**src/rtl/alu_seq.sv**
```systemverilog
`default_nettype none
// +----------------------------------------------------------------------------+
// | Module   : alu_seq                                                         |
// | Purpose  : Handshaked ALU with registered result/flags. Single-cycle ops   |
// |            (add/sub/logic/compare/shift) complete on the accept edge;      |
// |            MUL/MULHU run an iterative shift-add multiplier for WIDTH cycles|
// | Ports    : clk, rst_n (async, active-low)                                  |
// |            in_valid/in_ready  - operand handshake (a, b, op)               |
// |            out_valid/out_ready - result handshake (result, zero, carry,    |
// |                                  overflow)                                 |
// |            busy               - multiply in progress                       |
// | Revision : 1.0 - initial release                                           |
// +----------------------------------------------------------------------------+
module alu_seq #(
  parameter int WIDTH = 32
) (
  input  logic             clk,
  input  logic             rst_n,
  input  logic             in_valid,
  output logic             in_ready,
  input  logic [WIDTH-1:0] a,
  input  logic [WIDTH-1:0] b,
  input  logic [3:0]       op,
  output logic             out_valid,
  input  logic             out_ready,
  output logic [WIDTH-1:0] result,
  output logic             zero,
  output logic             carry,
  output logic             overflow,
  output logic             busy
);

  localparam int SHW = $clog2(WIDTH);

  localparam logic [3:0] OP_ADD   = 4'd0;
  localparam logic [3:0] OP_SUB   = 4'd1;
  localparam logic [3:0] OP_AND   = 4'd2;
  localparam logic [3:0] OP_OR    = 4'd3;
  localparam logic [3:0] OP_SLT   = 4'd4;
  localparam logic [3:0] OP_SLTU  = 4'd5;
  localparam logic [3:0] OP_XOR   = 4'd6;
  localparam logic [3:0] OP_SLL   = 4'd7;
  localparam logic [3:0] OP_SRL   = 4'd8;
  localparam logic [3:0] OP_SRA   = 4'd9;
  localparam logic [3:0] OP_MUL   = 4'd10;
  localparam logic [3:0] OP_MULHU = 4'd11;

  typedef enum logic [1:0] {
    S_IDLE = 2'd0,
    S_MUL  = 2'd1,
    S_DONE = 2'd2
  } state_t;

  state_t state, state_next;

  logic accept, is_mul_op;
  logic load_alu, load_mul, start_mul;

  // ---------------------------------------------------------------------------
  // Single-cycle datapath
  // ---------------------------------------------------------------------------
  logic [WIDTH:0]   add_full, sub_full;
  logic [SHW-1:0]   shamt;
  logic [WIDTH-1:0] alu_res;
  logic             alu_c, alu_v;

  // Bit WIDTH of the zero-extended difference is the unsigned borrow (a < b).
  assign add_full = {1'b0, a} + {1'b0, b};
  assign sub_full = {1'b0, a} - {1'b0, b};
  assign shamt    = b[SHW-1:0];

  always_comb begin
    alu_res = '0;
    alu_c   = 1'b0;
    alu_v   = 1'b0;
    case (op)
      OP_ADD: begin
        alu_res = add_full[WIDTH-1:0];
        alu_c   = add_full[WIDTH];
        alu_v   = (a[WIDTH-1] == b[WIDTH-1]) && (add_full[WIDTH-1] != a[WIDTH-1]);
      end
      OP_SUB: begin
        alu_res = sub_full[WIDTH-1:0];
        alu_c   = sub_full[WIDTH];
        alu_v   = (a[WIDTH-1] != b[WIDTH-1]) && (sub_full[WIDTH-1] != a[WIDTH-1]);
      end
      OP_AND:  alu_res = a & b;
      OP_OR:   alu_res = a | b;
      OP_SLT:  alu_res = {{(WIDTH-1){1'b0}}, ($signed(a) < $signed(b))};
      OP_SLTU: alu_res = {{(WIDTH-1){1'b0}}, (a < b)};
      OP_XOR:  alu_res = a ^ b;
      OP_SLL:  alu_res = a << shamt;
      OP_SRL:  alu_res = a >> shamt;
      OP_SRA:  alu_res = WIDTH'($signed(a) >>> shamt);
      default: alu_res = '0;   // MUL ops never load from here; 12-15 give 0
    endcase
  end

  // ---------------------------------------------------------------------------
  // Iterative multiplier: multiplicand shifts left, multiplier shifts right,
  // one conditional add per cycle.
  // ---------------------------------------------------------------------------
  logic [2*WIDTH-1:0] mcand, acc, acc_step;
  logic [WIDTH-1:0]   mplier, mul_sel;
  logic [SHW-1:0]     cnt;
  logic               mul_hi, mul_last;

  assign acc_step = acc + (mplier[0] ? mcand : '0);
  assign mul_last = (cnt == SHW'(WIDTH - 1));
  assign mul_sel  = mul_hi ? acc_step[2*WIDTH-1:WIDTH] : acc_step[WIDTH-1:0];

  // ---------------------------------------------------------------------------
  // Control
  // ---------------------------------------------------------------------------
  assign in_ready  = (state == S_IDLE) || ((state == S_DONE) && out_ready);
  assign accept    = in_valid && in_ready;
  assign is_mul_op = (op == OP_MUL) || (op == OP_MULHU);
  assign out_valid = (state == S_DONE);
  assign busy      = (state == S_MUL);

  always_ff @(posedge clk or negedge rst_n) begin
    if (!rst_n) state <= S_IDLE;
    else        state <= state_next;
  end

  always_comb begin
    state_next = state;
    load_alu   = 1'b0;
    load_mul   = 1'b0;
    start_mul  = 1'b0;
    case (state)
      S_IDLE, S_DONE: begin
        // A DONE accept implies out_ready, so it doubles as the hand-off.
        if (accept) begin
          if (is_mul_op) begin
            state_next = S_MUL;
            start_mul  = 1'b1;
          end else begin
            state_next = S_DONE;
            load_alu   = 1'b1;
          end
        end else if ((state == S_DONE) && out_ready) begin
          state_next = S_IDLE;
        end
      end
      S_MUL: begin
        if (mul_last) begin
          state_next = S_DONE;
          load_mul   = 1'b1;
        end
      end
      default: state_next = S_IDLE;
    endcase
  end

  // ---------------------------------------------------------------------------
  // Datapath registers
  // ---------------------------------------------------------------------------
  always_ff @(posedge clk or negedge rst_n) begin
    if (!rst_n) begin
      mcand    <= '0;
      mplier   <= '0;
      acc      <= '0;
      cnt      <= '0;
      mul_hi   <= 1'b0;
      result   <= '0;
      zero     <= 1'b0;
      carry    <= 1'b0;
      overflow <= 1'b0;
    end else begin
      if (start_mul) begin
        mcand  <= {{WIDTH{1'b0}}, a};
        mplier <= b;
        acc    <= '0;
        cnt    <= '0;
        mul_hi <= (op == OP_MULHU);
      end else if (state == S_MUL) begin
        acc    <= acc_step;
        mcand  <= mcand << 1;
        mplier <= mplier >> 1;
        cnt    <= cnt + SHW'(1);   // wraps back to 0 on the final step
      end

      if (load_alu) begin
        result   <= alu_res;
        zero     <= (alu_res == '0);
        carry    <= alu_c;
        overflow <= alu_v;
      end else if (load_mul) begin
        result   <= mul_sel;
        zero     <= (mul_sel == '0);
        carry    <= 1'b0;
        overflow <= 1'b0;
      end
    end
  end

endmodule
`default_nettype wire

```
**config.mk**
```make
export PLATFORM = asap7
export DESIGN_NAME = alu_seq
export DESIGN_NICKNAME = d
export VERILOG_FILES = /design/src/rtl/alu_seq.sv
export SDC_FILE = /design/constraint.sdc
export NUM_CORES = 1
export LEC_CHECK = 0
export BUFFER_PORTS_ARGS = -buffer_cell BUFx2_ASAP7_75t_R
export CAP_MARGIN = 20
export CELL_PAD_IN_SITES_DETAIL_PLACEMENT = 1
export CELL_PAD_IN_SITES_GLOBAL_PLACEMENT = 2
export CORE_MARGIN = 1
export CORE_UTILIZATION = 42
export CORNER = TC
export CTS_BUF_LIST = BUFx4_ASAP7_75t_R
export CTS_CLUSTER_SIZE = 28
export DETAILED_ROUTE_END_ITERATION = 12
export GPL_ROUTABILITY_DRIVEN = 1
export PLACE_DENSITY = 0.94
export SETUP_SLACK_MARGIN = 20.0
export SLEW_MARGIN = 40
export SYNTH_ARGS = -nofsm -noshare
export SYNTH_HDL_FRONTEND = slang
export SYNTH_SLANG_ARGS = --single-unit
```
**constraint.sdc**
```tcl
# times in ps, capacitances in fF
create_clock -name clk -period 829 [get_ports clk]
set_input_delay 82.9 -clock clk [delete_from_list [all_inputs] [get_ports clk]]
set_output_delay 82.9 -clock clk [all_outputs]
set_load 2 [all_outputs]
```
**asap7_excerpts/config.mk**
```make
# Some lines of asap7/config.mk
# The design's config.mk overrides what is set with ?=.
export DONT_USE_CELLS          = *x1p*_ASAP7* *xp*_ASAP7*
export DONT_USE_CELLS          += SDF* ICG*
export IO_PLACER_H             ?= M4
export IO_PLACER_V             ?= M5
export PLACE_DENSITY ?= 0.60
export MIN_ROUTING_LAYER       ?= M2
export MIN_CLK_ROUTING_LAYER   ?= M4
export MAX_ROUTING_LAYER       ?= M7
```
**asap7_excerpts/tech.lef**
```lef
# Some lines of asap7/lef/asap7_tech_1x_201209.lef
LAYER M2
  TYPE ROUTING ;
  DIRECTION HORIZONTAL ;
  WIDTH 0.018 ;
  PITCH 0.045 0.036 ;
END M2
LAYER M3
  TYPE ROUTING ;
  DIRECTION VERTICAL ;
  PITCH 0.036 ;
  WIDTH 0.018 ;
END M3
LAYER M4
  TYPE ROUTING ;
  DIRECTION HORIZONTAL ;
  PITCH 0.048 ;
  WIDTH 0.024 ;
END M4
LAYER M5
  TYPE ROUTING ;
  DIRECTION VERTICAL ;
  PITCH 0.048 ;
  WIDTH 0.024 ;
END M5
LAYER M6
  TYPE ROUTING ;
  DIRECTION HORIZONTAL ;
  PITCH 0.064 ;
  WIDTH 0.032 ;
END M6
LAYER M7
  TYPE ROUTING ;
  DIRECTION VERTICAL ;
  PITCH 0.064 ;
  WIDTH 0.032 ;
  TYPE ROUTING ;
  DIRECTION VERTICAL ;
END M7
# Some lines of asap7/lef/asap7sc7p5t_28_R_1x_220121a.lef
SITE asap7sc7p5t
  CLASS CORE ;
  SIZE 0.054 BY 0.270 ;
END asap7sc7p5t
```
**asap7_excerpts/setRC.tcl**
```tcl
# Some lines of asap7/setRC.tcl
# kohm/um and fF/um, for estimates until the routed wires are extracted.
set_layer_rc -layer M2 -resistance 4.62311E-02 -capacitance 1.84542E-01
set_layer_rc -layer M3 -resistance 3.63251E-02 -capacitance 1.53955E-01
set_layer_rc -layer M4 -resistance 2.03083E-02 -capacitance 1.89434E-01
set_layer_rc -layer M5 -resistance 1.93005E-02 -capacitance 1.71593E-01
set_layer_rc -layer M6 -resistance 1.18619E-02 -capacitance 1.76146E-01
set_layer_rc -layer M7 -resistance 1.25311E-02 -capacitance 1.47030E-01
set_wire_rc -signal -resistance 3.23151E-02 -capacitance 1.73323E-01
set_wire_rc -clock -resistance 5.13971E-02 -capacitance 1.44549E-01
```
**asap7_excerpts/cells.lib**
```liberty
/* Parts of the Liberty data used for synthesis and timing (excerpt, values as in the source).
   Cells: for some kinds of gate, the type with the most instances after synthesis (run 1). Some
   cells of the worst setup path after synthesis (run 1) are included. Some of that path's arcs have
   their delay table, with only the index points near the path's slews and loads. Of an arc's
   conditions, only those that set its delay on the path are kept. All files have the units and
   conditions of the first. Everything else is left out. */
/* asap7/lib/NLDM/asap7sc7p5t_AO_RVT_TT_nldm_211120.lib.gz */
library (asap7sc7p5t_AO_RVT_TT_nldm_211120) {
  delay_model : table_lookup;
  capacitive_load_unit (1,ff);
  leakage_power_unit : "1pW";
  time_unit : "1ps";
  voltage_unit : "1V";
  nom_temperature : 25;
  nom_voltage : 0.7;
  operating_conditions (PVT_0P7V_25C) {
    process : 1;
    temperature : 25;
    voltage : 0.7;
  }
  lu_table_template (delay_template_7x7_x1) {
    variable_1 : input_net_transition;
    variable_2 : total_output_net_capacitance;
  }
  cell (AO21x1_ASAP7_75t_R) {
    area : 0.08748;
    leakage_power () {
      value : 121.333;
    }
    pin (Y) {
      direction : output;
      function : "(A1 * A2) + (B)";
      max_capacitance : 46.08;
    }
    pin (A1) {
      direction : input;
      capacitance : 0.556025;
    }
    pin (A2) {
      direction : input;
      capacitance : 0.57002;
    }
    pin (B) {
      direction : input;
      capacitance : 0.570737;
    }
  }
  cell (AOI22x1_ASAP7_75t_R) {
    area : 0.1458;
    pin (Y) {
      direction : output;
      function : "(!A1 * !B1) + (!A1 * !B2) + (!A2 * !B1) + (!A2 * !B2)";
      max_capacitance : 46.08;
      timing () {
        related_pin : "B1";
        timing_sense : negative_unate;
        timing_type : combinational;
        when : "(!A1 * A2 * B2)";
        cell_rise (delay_template_7x7_x1) {
          index_1 ("10, 20");
          index_2 ("0.72, 1.44, 2.88");
          values ( \
            "13.9653, 16.807, 22.4304", \
            "16.6124, 19.5234, 25.144" \
          );
        }
      }
    }
    pin (A1) {
      direction : input;
      capacitance : 1.07125;
    }
    pin (A2) {
      direction : input;
      capacitance : 1.20547;
    }
    pin (B1) {
      direction : input;
      capacitance : 0.977455;
    }
    pin (B2) {
      direction : input;
      capacitance : 1.12135;
    }
  }
}
/* asap7/lib/NLDM/asap7sc7p5t_INVBUF_RVT_TT_nldm_220122.lib.gz */
library (asap7sc7p5t_INVBUF_RVT_TT_nldm_211120) {
  lu_table_template (delay_template_7x7_x1) {
    variable_1 : input_net_transition;
    variable_2 : total_output_net_capacitance;
  }
  cell (BUFx2_ASAP7_75t_R) {
    area : 0.0729;
    leakage_power () {
      value : 136.426;
    }
    pin (Y) {
      direction : output;
      function : "A";
      max_capacitance : 92.16;
    }
    pin (A) {
      direction : input;
      capacitance : 0.534279;
    }
  }
  cell (BUFx3_ASAP7_75t_R) {
    area : 0.08748;
    pin (Y) {
      direction : output;
      function : "A";
      max_capacitance : 92.16;
      timing () {
        related_pin : "A";
        timing_sense : positive_unate;
        timing_type : combinational;
        cell_fall (delay_template_7x7_x1) {
          index_1 ("5, 10, 20");
          index_2 ("2.88, 5.76, 11.52");
          values ( \
            "18.8667, 22.6254, 29.2754", \
            "20.5664, 24.3236, 30.9962", \
            "24.2364, 27.9728, 34.4761" \
          );
        }
      }
    }
    pin (A) {
      direction : input;
      capacitance : 0.62959;
    }
  }
  cell (INVx1_ASAP7_75t_R) {
    area : 0.04374;
    leakage_power () {
      value : 51.1588;
    }
    pin (Y) {
      direction : output;
      function : "!A";
      max_capacitance : 46.08;
    }
    pin (A) {
      direction : input;
      capacitance : 0.619928;
    }
  }
}
/* asap7/lib/NLDM/asap7sc7p5t_SEQ_RVT_TT_nldm_220123.lib */
library (asap7sc7p5t_SEQ_RVT_TT_nldm_220123) {
  cell (DFFASRHQNx1_ASAP7_75t_R) {
    area : 0.37908;
    leakage_power () {
      value : 288.555;
    }
    pin (QN) {
      direction : output;
      function : "IQN";
      max_capacitance : 46.08;
    }
    pin (CLK) {
      direction : input;
      capacitance : 0.462899;
    }
    pin (D) {
      direction : input;
      capacitance : 0.561679;
    }
    pin (RESETN) {
      direction : input;
      capacitance : 0.73979;
    }
    pin (SETN) {
      direction : input;
      capacitance : 1.07945;
    }
    ff (IQN,IQNN) {
      clear : "!SETN";
      clocked_on : "CLK";
      next_state : "!D";
      preset : "!RESETN";
    }
  }
}
/* asap7/lib/NLDM/asap7sc7p5t_SIMPLE_RVT_TT_nldm_211120.lib.gz */
library (asap7sc7p5t_SIMPLE_RVT_TT_nldm_211120) {
  lu_table_template (delay_template_7x7_x1) {
    variable_1 : input_net_transition;
    variable_2 : total_output_net_capacitance;
  }
  cell (AND2x2_ASAP7_75t_R) {
    area : 0.08748;
    leakage_power () {
      value : 149.786;
    }
    pin (Y) {
      direction : output;
      function : "(A * B)";
      max_capacitance : 92.16;
    }
    pin (A) {
      direction : input;
      capacitance : 0.483326;
    }
    pin (B) {
      direction : input;
      capacitance : 0.526322;
    }
  }
  cell (AND4x1_ASAP7_75t_R) {
    area : 0.10206;
    pin (Y) {
      direction : output;
      function : "(A * B * C * D)";
      max_capacitance : 46.08;
      timing () {
        related_pin : "B";
        timing_sense : positive_unate;
        timing_type : combinational;
        cell_rise (delay_template_7x7_x1) {
          index_1 ("10, 20, 40");
          index_2 ("0.72, 1.44");
          values ( \
            "29.0644, 33.2194", \
            "31.2459, 35.3909", \
            "35.6354, 39.8292" \
          );
        }
      }
    }
    pin (A) {
      direction : input;
      capacitance : 0.59462;
    }
    pin (B) {
      direction : input;
      capacitance : 0.552521;
    }
    pin (C) {
      direction : input;
      capacitance : 0.549304;
    }
    pin (D) {
      direction : input;
      capacitance : 0.567779;
    }
  }
  cell (FAx1_ASAP7_75t_R) {
    area : 0.20412;
    pin (CON) {
      direction : output;
      function : "(!A * !B) + (!A * !CI) + (!B * !CI)";
      max_capacitance : 46.08;
      timing () {
        related_pin : "CI";
        timing_sense : negative_unate;
        timing_type : combinational;
        when : "(!A * B)";
        cell_rise (delay_template_7x7_x1) {
          index_1 ("10, 20, 40");
          index_2 ("1.44, 2.88");
          values ( \
            "25.8776, 37.3081", \
            "28.9828, 40.3977", \
            "35.5839, 47.0042" \
          );
        }
      }
    }
    pin (SN) {
      direction : output;
      function : "(A * B * !CI) + (A * !B * CI) + (!A * B * CI) + (!A * !B * !CI)";
      max_capacitance : 46.08;
    }
    pin (A) {
      direction : input;
      capacitance : 1.82696;
    }
    pin (B) {
      direction : input;
      capacitance : 1.99671;
    }
    pin (CI) {
      direction : input;
      capacitance : 1.49446;
    }
  }
  cell (OR3x1_ASAP7_75t_R) {
    area : 0.08748;
    pin (Y) {
      direction : output;
      function : "(A) + (B) + (C)";
      max_capacitance : 46.08;
      timing () {
        related_pin : "C";
        timing_sense : positive_unate;
        timing_type : combinational;
        cell_rise (delay_template_7x7_x1) {
          index_1 ("10, 20");
          index_2 ("1.44, 2.88, 5.76");
          values ( \
            "19.159, 25.0419, 36.5235", \
            "22.2542, 28.1275, 39.6234" \
          );
        }
      }
    }
    pin (A) {
      direction : input;
      capacitance : 0.591509;
    }
    pin (B) {
      direction : input;
      capacitance : 0.553062;
    }
    pin (C) {
      direction : input;
      capacitance : 0.553348;
    }
  }
  cell (XNOR2x2_ASAP7_75t_R) {
    area : 0.16038;
    pin (Y) {
      direction : output;
      function : "(A * B) + (!A * !B)";
      max_capacitance : 92.16;
      timing () {
        related_pin : "B";
        timing_sense : negative_unate;
        timing_type : combinational;
        when : "!A";
        cell_fall (delay_template_7x7_x1) {
          index_1 ("5, 10, 20");
          index_2 ("1.44, 2.88, 5.76");
          values ( \
            "34.1295, 37.7838, 43.7251", \
            "35.6131, 39.2336, 45.1802", \
            "38.2382, 41.883, 47.8217" \
          );
        }
      }
    }
    pin (A) {
      direction : input;
      capacitance : 0.972655;
    }
    pin (B) {
      direction : input;
      capacitance : 0.940348;
    }
  }
}
```
**Yosys cells after proc, flatten, opt, wreduce, memory -nomap -nowiden**

Index checks and enable logic that the tools add are counted.
Widths: inputs -> output; s select.

- Output and inout port bits: 38
- Bits in registers: 203
- Input port bits: 72
- Logic and storage cells: 89

- Bitwise logic cells: 3
- Shift-type cells: 3
- Muxes and demuxes: 33
- Order comparisons: 2
- Equal/unequal tests: 20
- Reductions and logical operators: 14
- Add/subtract/negate cells: 4

Operators with widths:

| operator | count |
|---|---|
| $mux 64 | 5 |
| $pmux 32 s10 | 1 |
| $mux 32 | 5 |
| $add 64x64->64 | 1 |
| $logic_not 32->1 | 2 |
| $lt 32x32->1 | 2 |
| $add 32x32->33 | 1 |
| $sub 32x32->33 | 1 |
| $and 32x32->32 | 1 |
| $or 32x32->32 | 1 |
| $shl 32x5->32 | 1 |
| $shr 32x5->32 | 1 |
| $sshr 32x5->32 | 1 |
| $xor 32x32->32 | 1 |
| $eq 4x3->1 const B | 4 |
| $eq 4x4->1 const B | 4 |
| $mux 1 | 13 |
| $mux 5 | 2 |
| $eq 4x2->1 const B | 2 |
| $mux 2 | 4 |
| $add 5x1->5 const B | 1 |
| $eq 5x5->1 const B | 1 |
| $eq 4x1->1 const B | 1 |
| $logic_and 1x1->1 | 4 |
| other kinds (14) | 19 |

**Logic depth before layout (Yosys ltp)**

Gate-level depths: netlist (run 1).

- Depth after elaboration: 7
- Mapped depth: 19
- Gate-level depth less buffers: 16

**Least setup slack after synthesis (run 1)**

OpenSTA, ideal clock, no wires.

- Path type: in2reg
- Start point: in b[0]
- End point: reg zero
- Data required time: 808.5 ps
- Setup time: 20.5 ps
- Path buffers: 4
- Stages: 19
- Path slack: 150.4 ps
- Data arrival time: 658.1 ps
- Cell sequence: BUFx3 -> BUFx2 -> BUFx2 -> BUFx2 -> AND2x2 -> FAx1 -> OR2x2 -> AO221x1 -> AND5x1 -> OR3x1 -> AO21x1 -> XNOR2x2 -> AOI22x1 -> AND3x1 -> AND5x1 -> AND4x1 -> AND5x1 -> AND4x1 -> AO221x2

- Word-level cells in the longest chain between the ends: 4
- Elaborated cells on any way between the ends: 13
- Classes of those cells: 2 x add/sub; 2 x order compare; 3 x shift; 2 x mux; 3 x bitwise; 1 x reduce/logical

Ends and longest elaborated chain:

| item | RTL line | text |
|---|---|---|
| start, declared | 22 | `input logic [WIDTH-1:0] b,` |
| $sub 32x32->33 (tied with other cells) | 69 | `assign sub_full = {1'b0, a} - {1'b0, b};` |
| $pmux 32 s10 (*) | 76 | `case (op)` |
| $logic_not 32->1 (*) | 186 | `zero <= (alu_res == '0);` |
| $mux 1 (*) | 184 | `if (load_alu) begin` |
| end signal, assigned | 186 |  |
| end signal, assigned | 191 | `zero <= (mul_sel == '0);` |
| end, declared | 27 | `output logic zero,` |

Every way passes the cells marked *; elsewhere a longest branch is shown, timed or not.
A chain may end at the register's enable or synchronous reset.

**Final worst setup path (run 1)**

- Start point: reg mplier[0]
- End point: reg zero

- Word-level cells in the longest chain between the ends: 6

Ends and longest elaborated chain:

| item | RTL line | text |
|---|---|---|
| start, declared | 104 | `logic [WIDTH-1:0] mplier, mul_sel;` |
| start signal, assigned | 180 | `mplier <= mplier >> 1;` |
| $mux 64 | 108 | `assign acc_step = acc + (mplier[0] ? mcand : '0);` |
| $add 64x64->64 | 108 |  |
| $mux 32 | 110 | `assign mul_sel = mul_hi ? acc_step[2*WIDTH-1:WIDTH] : acc_step[WIDTH-1:0];` |
| $logic_not 32->1 | 191 |  |
| $mux 1 | 189 | `end else if (load_mul) begin` |
| $mux 1 | 184 |  |

Every way passes these cells. The select of a mux whose other input is x is not followed.

**Use of the excerpt's cells after synthesis (run 1)**

Cells by type:

| library cell | count | area (um2) |
|---|---|---|
| AO21x1 | 352 | 30.793 |
| BUFx2 | 301 | 21.943 |
| INVx1 | 285 | 12.466 |
| AND2x2 | 240 | 20.995 |
| DFFASRHQNx1 | 203 | 76.953 |
| XNOR2x2 | 158 | 25.340 |
| OR3x1 | 158 | 13.822 |
| AND4x1 | 77 | 7.859 |
| BUFx3 | 14 | 1.225 |
| AOI22x1 | 13 | 1.895 |
| FAx1 | 2 | 0.408 |
| types not in the excerpt (41) | 1885 | 224.882 |
| total | 3688 | 438.581 |

**Worst setup path after synthesis (run 1), arc by arc**

OpenSTA, ideal clock, no wires.

- Path type: in2reg
- Arrival at the input port: 82.9 ps

Arc by arc:

| library cell | arc | transitions | input transition (ps) | fanout | output load (fF) | arc delay (ps) | arrival at the output (ps) |
|---|---|---|---|---|---|---|---|
| BUFx3 | A->Y | fall->fall | 0.0 | 7 | 4.40 | 19.1 | 102.0 |
| BUFx2 | A->Y | fall->fall | 14.6 | 10 | 6.67 | 31.6 | 133.7 |
| BUFx2 | A->Y | fall->fall | 26.7 | 10 | 5.66 | 34.1 | 167.7 |
| BUFx2 | A->Y | fall->fall | 23.6 | 10 | 5.03 | 31.9 | 199.6 |
| AND2x2 | A->Y | fall->fall | 21.5 | 1 | 1.49 | 26.0 | 225.7 |
| FAx1 | CI->CON | fall->rise | 10.4 | 5 | 2.77 | 36.6 | 262.2 |
| OR2x2 | B->Y | rise->rise | 68.6 | 1 | 0.52 | 31.7 | 293.9 |
| AO221x1 | B1->Y | rise->rise | 9.4 | 3 | 1.87 | 30.0 | 323.9 |
| AND5x1 | B->Y | rise->rise | 23.3 | 1 | 0.54 | 40.0 | 363.9 |
| OR3x1 | C->Y | rise->rise | 15.3 | 5 | 3.18 | 27.9 | 391.8 |
| AO21x1 | A1->Y | rise->rise | 30.8 | 1 | 0.94 | 22.8 | 414.5 |
| XNOR2x2 | B->Y | rise->fall | 13.3 | 1 | 0.98 | 35.3 | 449.8 |
| AOI22x1 | B1->Y | fall->rise | 10.4 | 1 | 0.55 | 13.4 | 463.3 |
| AND3x1 | C->Y | rise->rise | 20.8 | 2 | 1.49 | 30.1 | 493.4 |
| AND5x1 | A->Y | rise->rise | 19.3 | 1 | 0.55 | 37.0 | 530.4 |
| AND4x1 | B->Y | rise->rise | 15.3 | 1 | 0.51 | 29.0 | 559.4 |
| AND5x1 | E->Y | rise->rise | 12.8 | 1 | 0.55 | 40.8 | 600.2 |
| AND4x1 | C->Y | rise->rise | 15.3 | 1 | 0.52 | 29.9 | 630.1 |
| AO221x2 | B1->Y | rise->rise | 13.1 | 1 | 0.56 | 28.0 | 658.1 |

- Data arrival time: 658.1 ps
- Data required time: 808.5 ps
- Path slack: 150.4 ps

==> flow_summary_export.csv, run 1 <==
group,metric,value,unit
clock_network,cts.sink_count,203,
drt,ant_nets,0,
timing,period_share,81.5,%
pwr,power_density,5240,nW/µm²
timing,slew_headroom,38.8,%
global_routing,grt_overflow_total,0,
cells_and_area,n_fill_cell,6834,
logic_synthesis,ys_seq_elements,203,
logic_synthesis,ys_warn_count,1,
critical_path,r2r_start,"mplier[0]$_DFFE_PN0P_",
die,die_h,34.3,µm
cells_and_area,regArea,77.0,µm²
global_routing,grt_pass1_wl,21800,µm
logic_synthesis,synthArstFlopShare,100,%
cells_and_area,drive_above_1_share,36.3,%
die,core,1040,µm²
die,core.rowCount,119,
cells_and_area,n_antenna_cell,0,
timing,slew_violations,0,
pwr,power.leakage,0.357,µW
critical_path,cp.required,924,ps
clock_network,cts_buffers,41,
die,boundaryPins,110,
logic_synthesis,ys_top_cells_by_area,"DFFASRHQNx1, AO21x1, XNOR2x2, BUFx2, AND2x2",
drt,drt-total-wl,15400,µm
global_routing,grt_max_degree,88,
clock_network,insertion_delay,111,ps
die,start_util,42.3,%
drt,wl_m2,5250,µm
drt,post-route-drc-count,0,
logic_synthesis,yosysUniqueCellTypes,52,
logic_synthesis,avgSynthCellArea,0.119,µm²
timing,worstMarginPinSlew,196,ps
clock_network,clockBufferDepth,3,
critical_path,worstReg2RegEnd,"zero$_DFFE_PN0P_",
clock_network,htreeDepth,2,
drt,wl_m3,7100,µm
timing,setup_ws,153,ps
logic_synthesis,synth_top_cell_by_area,"DFFASRHQNx1",
clock_network,cts-root-buf,"BUFx4",
die,die-width,34.3,µm
placed_design,gp_congestion,0.701,
pwr,vdd_drop_max,3.03,mV
cells_and_area,multi_input_area,324,µm²
clock_network,postCtsResizedCells,0,
critical_path,crit_end,"zero$_DFFE_PN0P_",
placed_design,io_buffers,109,
drt,drtIter0Drc,1247,
worst_hold_path,hp-class,"in2reg",
timing,finalWorstPathRequiredPeriod,676,ps
global_routing,grt_pass1_vias,33400,
critical_path,startpoint_type,"flop",
timing,timing.fmax,1.48,GHz
logic_synthesis,synth_cells,3688,
critical_path,ff2ff_path_depth,14,
placed_design,place_ws,143,ps
logic_synthesis,synth_top_area_share,17.5,%
drt,routed-via-count,39500,
drt,first_pass_iters,4,
job,drv_cap,0,
cells_and_area,nets,3852,
critical_path,crit_arrival,771,ps
cells_and_area,final_common_cell,"AO21x1",
outcome,outcome,"complete, no violations",
timing,final-setup-viol-count,0,
die,fp.dieArea,1180,µm²
clock_network,cts_setup_buffers,0,
cells_and_area,synthToLayoutAreaGrowth,3.61,%
critical_path,reg2reg_slack,153,ps
global_routing,grt_usage,15.0,%
critical_path,worst-path-max-fanout,60,
cells_and_area,final_cell_mix,"AO21x1, INVx1, AND2x2",
critical_path,critPathCaptureType,"flop",
drt,viasPerCell,9.62,
critical_path,cp-startpoint,"mplier[0]$_DFFE_PN0P_",
critical_path,path_class,"reg2reg",
timing,grt_setup_unrepaired,"false",
placed_design,hpwl,12100,µm
drt,wl_per_cell,3.76,µm
clock_network,cts_tree,"done",
logic_synthesis,synth_area,439,µm²
timing,finalHoldViolations,0,
timing,totalNegativeSetupSlack,0,ps
clock_network,clk_pin_slew,20,ps
logic_synthesis,seq_area_frac_synth,17.5,%
logic_synthesis,ys.flop_type,"DFFASRHQNx1",
timing,clock_skew,15.6,ps
drt,wl_m4,2620,µm
metrics by stage:
stage	instance area [µm²]	hold slack, ps	total power (µW)	instances	utilization, %
3_5_place_dp	445	60.4	2100	4022	42.9
6_report	454	12.2	2380	4103	43.9
4_1_cts	452	7.05	2350	4095	43.6
2_1_floorplan	447	55.0	1920	3890	-
3_3_place_gp	443	60.3	2080	4012	42.8
5_1_grt	454	3.69	2450	4103	43.9
power by group:
group / internal (µW) / leakage [µW] / switching, µW
clock network: 125 / 0.00765 / 129
registers: 422 / 0.0320 / 239
logic: 688 / 0.318 / 777
total: 1230 / 0.357 / 1150
synthesized netlist by cell type (10+ instances only):
cell type	number
AO21x1	352
BUFx2	301
INVx1	285
AND2x2	240
DFFASRHQNx1	203
NAND2x1	195
NOR2x1	177
OA21x2	171
OR3x1	158
XNOR2x2	158
OAI21x1	151
AND3x1	135
OA211x2	126
AO32x1	123
OR2x2	109
XOR2x2	101
AO221x1	96
MAJx2	95
AND4x1	77
AOI21x1	74
AO31x2	52
OAI22x1	43
AO22x1	33
OA22x2	32
OR4x1	27
AOI211x1	22
OA31x2	18
BUFx3	14
AOI22x1	13
AND5x1	12
AOI221x1	12
NOR3x1	11
AO211x2	10
NAND3x1	10
repair_timing:
| item | in CTS | in global routing |
|---|---|---|
| hold buffers | 3 | 1 |
| endpoints found under the hold margin | 45 | 4 |
| setup endpoints to repair | 0 | 0 |
cell families after synthesis:
family                     count (synthesis)  share of synthesized area (%)
AOI/OAI and AO/OA                       1344                           36.9
DFF                                      203                           17.5
and+or+nand+nor                         1167                           24.2
buffers and inverters                    612                           8.67
adders and majority gates                 97                           2.94
xor gates and xnor gates                 264                           9.67
other                                      1                        0.00997
area by class of cell:
type | count | share of cell area, %
Multi-Input combinational cell | 2872 | 71.2
Sequential cell | 203 | 16.9
Timing Repair Buffer | 171 | 3.71
Inverter | 286 | 2.77
Tie cell | 203 | 1.95
Tap cell | 298 | 1.91
Clock buffer | 56 | 1.26
Clock inverter | 14 | 0.257
per-layer routing:
metal	vias to the layer above	share of wire (%)	track usage, %
M3	3793	46	28.8
M7	-	0	0
M2	22000	34	36.1
M5	10	2.9	3.11
M1	13300	-	-
M6	0	0.078	0
M4	319	17	5.60
worst max-delay path, cell delays in order, from the launching register on:
cell,delay (ps)
DFFASRHQNx1,89
BUFx10,49
NOR2x1,40
XNOR2x2,44
AO31x2,37
AND4x1,56
AND5x1,51
OAI21x1,13
OA211x2,41
XOR2x2,38
OA21x2,28
AND5x1,42
AND4x1,31
AND4x1,34
AO221x2,24
worst min path at each step:
stage                                from                endpoint  slack (ps)  cells past startpoint
floorplan           result[5]$_DFFE_PN0P_   result[5]$_DFFE_PN0P_          55                      1
global placement      acc[63]$_DFFE_PN0P_     acc[63]$_DFFE_PN0P_          60                      1
detailed placement    acc[63]$_DFFE_PN0P_     acc[63]$_DFFE_PN0P_          60                      1
CTS                                 b[31]  mplier[31]$_DFFE_PN0P_           7                      2
global route                        b[31]  mplier[31]$_DFFE_PN0P_           4                      2
finish                              b[14]  mplier[14]$_DFFE_PN0P_          12                      2
flip-flops by register name, summed over array words and instances, names as in the netlist:
name,flops
acc,64
carry,1
cnt,5
mcand,64
mplier,32
mul_hi,1
overflow,1
result,32
state,2
zero,1
(Power assumes the default switching activity.)
==> run 2: changes to the inputs <==
--- a/config.mk
+++ b/config.mk
@@ -10,13 +10,13 @@
 export CELL_PAD_IN_SITES_DETAIL_PLACEMENT = 1
 export CELL_PAD_IN_SITES_GLOBAL_PLACEMENT = 2
 export CORE_MARGIN = 1
-export CORE_UTILIZATION = 42
+export CORE_UTILIZATION = 38
 export CORNER = TC
 export CTS_BUF_LIST = BUFx4_ASAP7_75t_R
 export CTS_CLUSTER_SIZE = 28
 export DETAILED_ROUTE_END_ITERATION = 12
 export GPL_ROUTABILITY_DRIVEN = 1
-export PLACE_DENSITY = 0.94
+export PLACE_DENSITY = 0.9
 export SETUP_SLACK_MARGIN = 20.0
 export SLEW_MARGIN = 40
 export SYNTH_ARGS = -nofsm -noshare
==> constraint.sdc (replaced) <==
# times in ps, capacitances in fF
create_clock -name clk -period 600 [get_ports clk]
set_input_delay 60 -clock clk [delete_from_list [all_inputs] [get_ports clk]]
set_output_delay 60 -clock clk [all_outputs]
set_load 2 [all_outputs]
==> flow_summary_export.csv, run 2 (same netlist as run 1, synthesis figures left out) <==
group,metric,value,unit
placed_design,dp.cells,4170,
cells_and_area,n_antenna_cell,0,
die,core.rowCount,125,
pwr,power.leakage,0.383,µW
placed_design,io_buffers,109,
cells_and_area,stdcell_area,472,µm²
cells_and_area,stdcell_count,4294,
job,drv_cap,0,
die,die-width,36.0,µm
timing,totalNegativeSetupSlack,0,ps
critical_path,path_class,"reg2reg",
die,core,1140,µm²
cells_and_area,final_common_cell,"AO21x1",
die,boundaryPins,110,
timing,grt_setup_unrepaired,"true",
cells_and_area,synthToLayoutAreaGrowth,7.54,%
cells_and_area,n_fill_cell,7390,
clock_network,clockBufferDepth,3,
die,fp.dieArea,1290,µm²
outcome,outcome,"complete, no violations",
clock_network,cts_tree,"done",
pwr,finalPower,3430,µW
critical_path,startpoint_type,"flop",
timing,finalWorstPathRequiredPeriod,591,ps
global_routing,grt_pass1_wl,22000,µm
clock_network,clk_pin_slew,17,ps
pwr,power_density,7270,nW/µm²
global_routing,grt_pass1_vias,34000,
timing,final-setup-viol-count,0,
drt,wl_per_cell,3.64,µm
clock_network,cts.sink_count,203,
critical_path,worstReg2RegEnd,"zero$_DFFE_PN0P_",
drt,first_pass_iters,5,
pwr,power_frac_clock,9.9,%
placed_design,hpwl,12300,µm
worst_hold_path,hp-class,"in2async",
critical_path,crit_arrival,674,ps
timing,worstMarginPinSlew,192,ps
drt,viasPerCell,9.30,
placed_design,placed_cell_area,458,µm²
drt,drt-total-wl,15600,µm
die,die_h,36.0,µm
clock_network,htreeDepth,2,
cells_and_area,largestRegisters,"acc x64, mcand x64",
critical_path,reg2reg_slack,9,ps
global_routing,grt_overflow_total,0,
cells_and_area,nets,4028,
timing,slew_violations,0,
critical_path,r2r_start,"mplier[0]$_DFFE_PN0P_",
timing,slew_headroom,40.1,%
drt,drtIter0Drc,1236,
clock_network,cts-root-buf,"BUFx4",
pwr,switching_power,1610,µW
critical_path,ff2ff_path_depth,16,
drt,post-route-drc-count,0,
timing,finalHoldViolations,0,
drt,routed-via-count,39900,
pwr,vdd_drop_max,2.45,mV
clock_network,cts_buffers,41,
pwr,p_int,1820,µW
critical_path,critPathCaptureType,"flop",
drt,ant_nets,0,
pwr,p_comb_share,64.5,%
timing,period_share,98.5,%
cells_and_area,final_cell_mix,"AO21x1, INVx1, AND2x2",
timing,clock_skew,9.92,ps
cells_and_area,drive_above_1_share,39.5,%
critical_path,worst-path-max-fanout,14,
critical_path,cp.required,683,ps
pwr,seqPwrFrac,25.6,%
timing,timing.fmax,1.69,GHz
die,start_util,38.3,%
global_routing,grt_usage,13.8,%
global_routing,grt_max_degree,87,
clock_network,insertion_delay,107,ps
pwr,swShare,47.0,%
placed_design,gp_congestion,0.673,
==> run 2: how the worst max path moves through the flow <==
| stage | start | end | depth (start not counted) |
|---|---|---|---|
| final | mplier[0]$_DFFE_PN0P_ | zero$_DFFE_PN0P_ | 16 |
| after global routing | mplier[0]$_DFFE_PN0P_ | zero$_DFFE_PN0P_ | 15 |
| after CTS | mplier[0]$_DFFE_PN0P_ | zero$_DFFE_PN0P_ | 16 |
| after detailed placement | a[0] | zero$_DFFE_PN0P_ | 17 |
| after global placement | a[0] | zero$_DFFE_PN0P_ | 17 |
| after floorplan | b[0] | zero$_DFFE_PN0P_ | 19 |
==> run 2: worst max-delay path, cell delays in order (launching register included) <==
cell	delay (ps)
DFFASRHQNx1	66
BUFx6f	33
BUFx12f	25
NOR2x1	17
XNOR2x2	40
AO32x1	44
BUFx3	30
AND4x1	23
AND3x4	29
AOI221x1	33
OA31x2	38
OA31x2	28
AND2x2	26
AND5x1	40
AND4x1	35
AND4x1	33
AO221x2	23
==> run 2: metal layers <==
layer | vias up | track usage (%) | wire length (µm)
M2 | 22600 | 32.6 | 5470
M3 | 3359 | 27.8 | 7470
M4 | 304 | 4.52 | 2300
M7 | - | 0 | 0
M1 | 13700 | - | -
M5 | 10 | 2.24 | 385
M6 | 0 | 0 | 10
==> run 2: timing repair <==
action,CTS,global route
setup endpoints to repair,1,1
pin swaps,5,5
hold endpoints to repair,53,1
gates resized for setup,12,19
hold buffers,29,1
gates cloned,2,1
setup buffers,4,10
==> run 2: final cells by class <==
cell class / instances / area (µm²) / share of cell area, %
multi-input cells: 2873 / 324 / 68.8
flip-flops and latches: 203 / 77.0 / 16.3
repair buffers: 346 / 33.2 / 7.04
inverters: 286 / 12.6 / 2.67
well taps: 313 / 9.13 / 1.94
tie cells: 203 / 8.88 / 1.88
clock buffers: 55 / 5.61 / 1.19
clock inverters: 15 / 0.962 / 0.204
==> run 2: through the flow <==
| stage | setup WS (ps) | utilization, % | hold slack (ps) |
|---|---|---|---|
| final | 9.01 | 41.2 | 3.88 |
| after global routing | 4.45 | 41.2 | 0.586 |
| after CTS | 20.1 | 40.8 | 0.0320 |
| after detailed placement | 4.47 | 40.0 | 61.6 |
| after global placement | 4.06 | 40.0 | 60.0 |
| after floorplan | 3.99 | - | 38.8 |
==> run 2: power by group through the flow <==
stage,Clock [µW],Sequential [µW],Combinational (µW)
finish,340,878,2210
global route,361,893,2280
CTS,342,873,2150
detailed placement,0,880,2130
global placement,0,878,2100
floorplan,0,710,1940
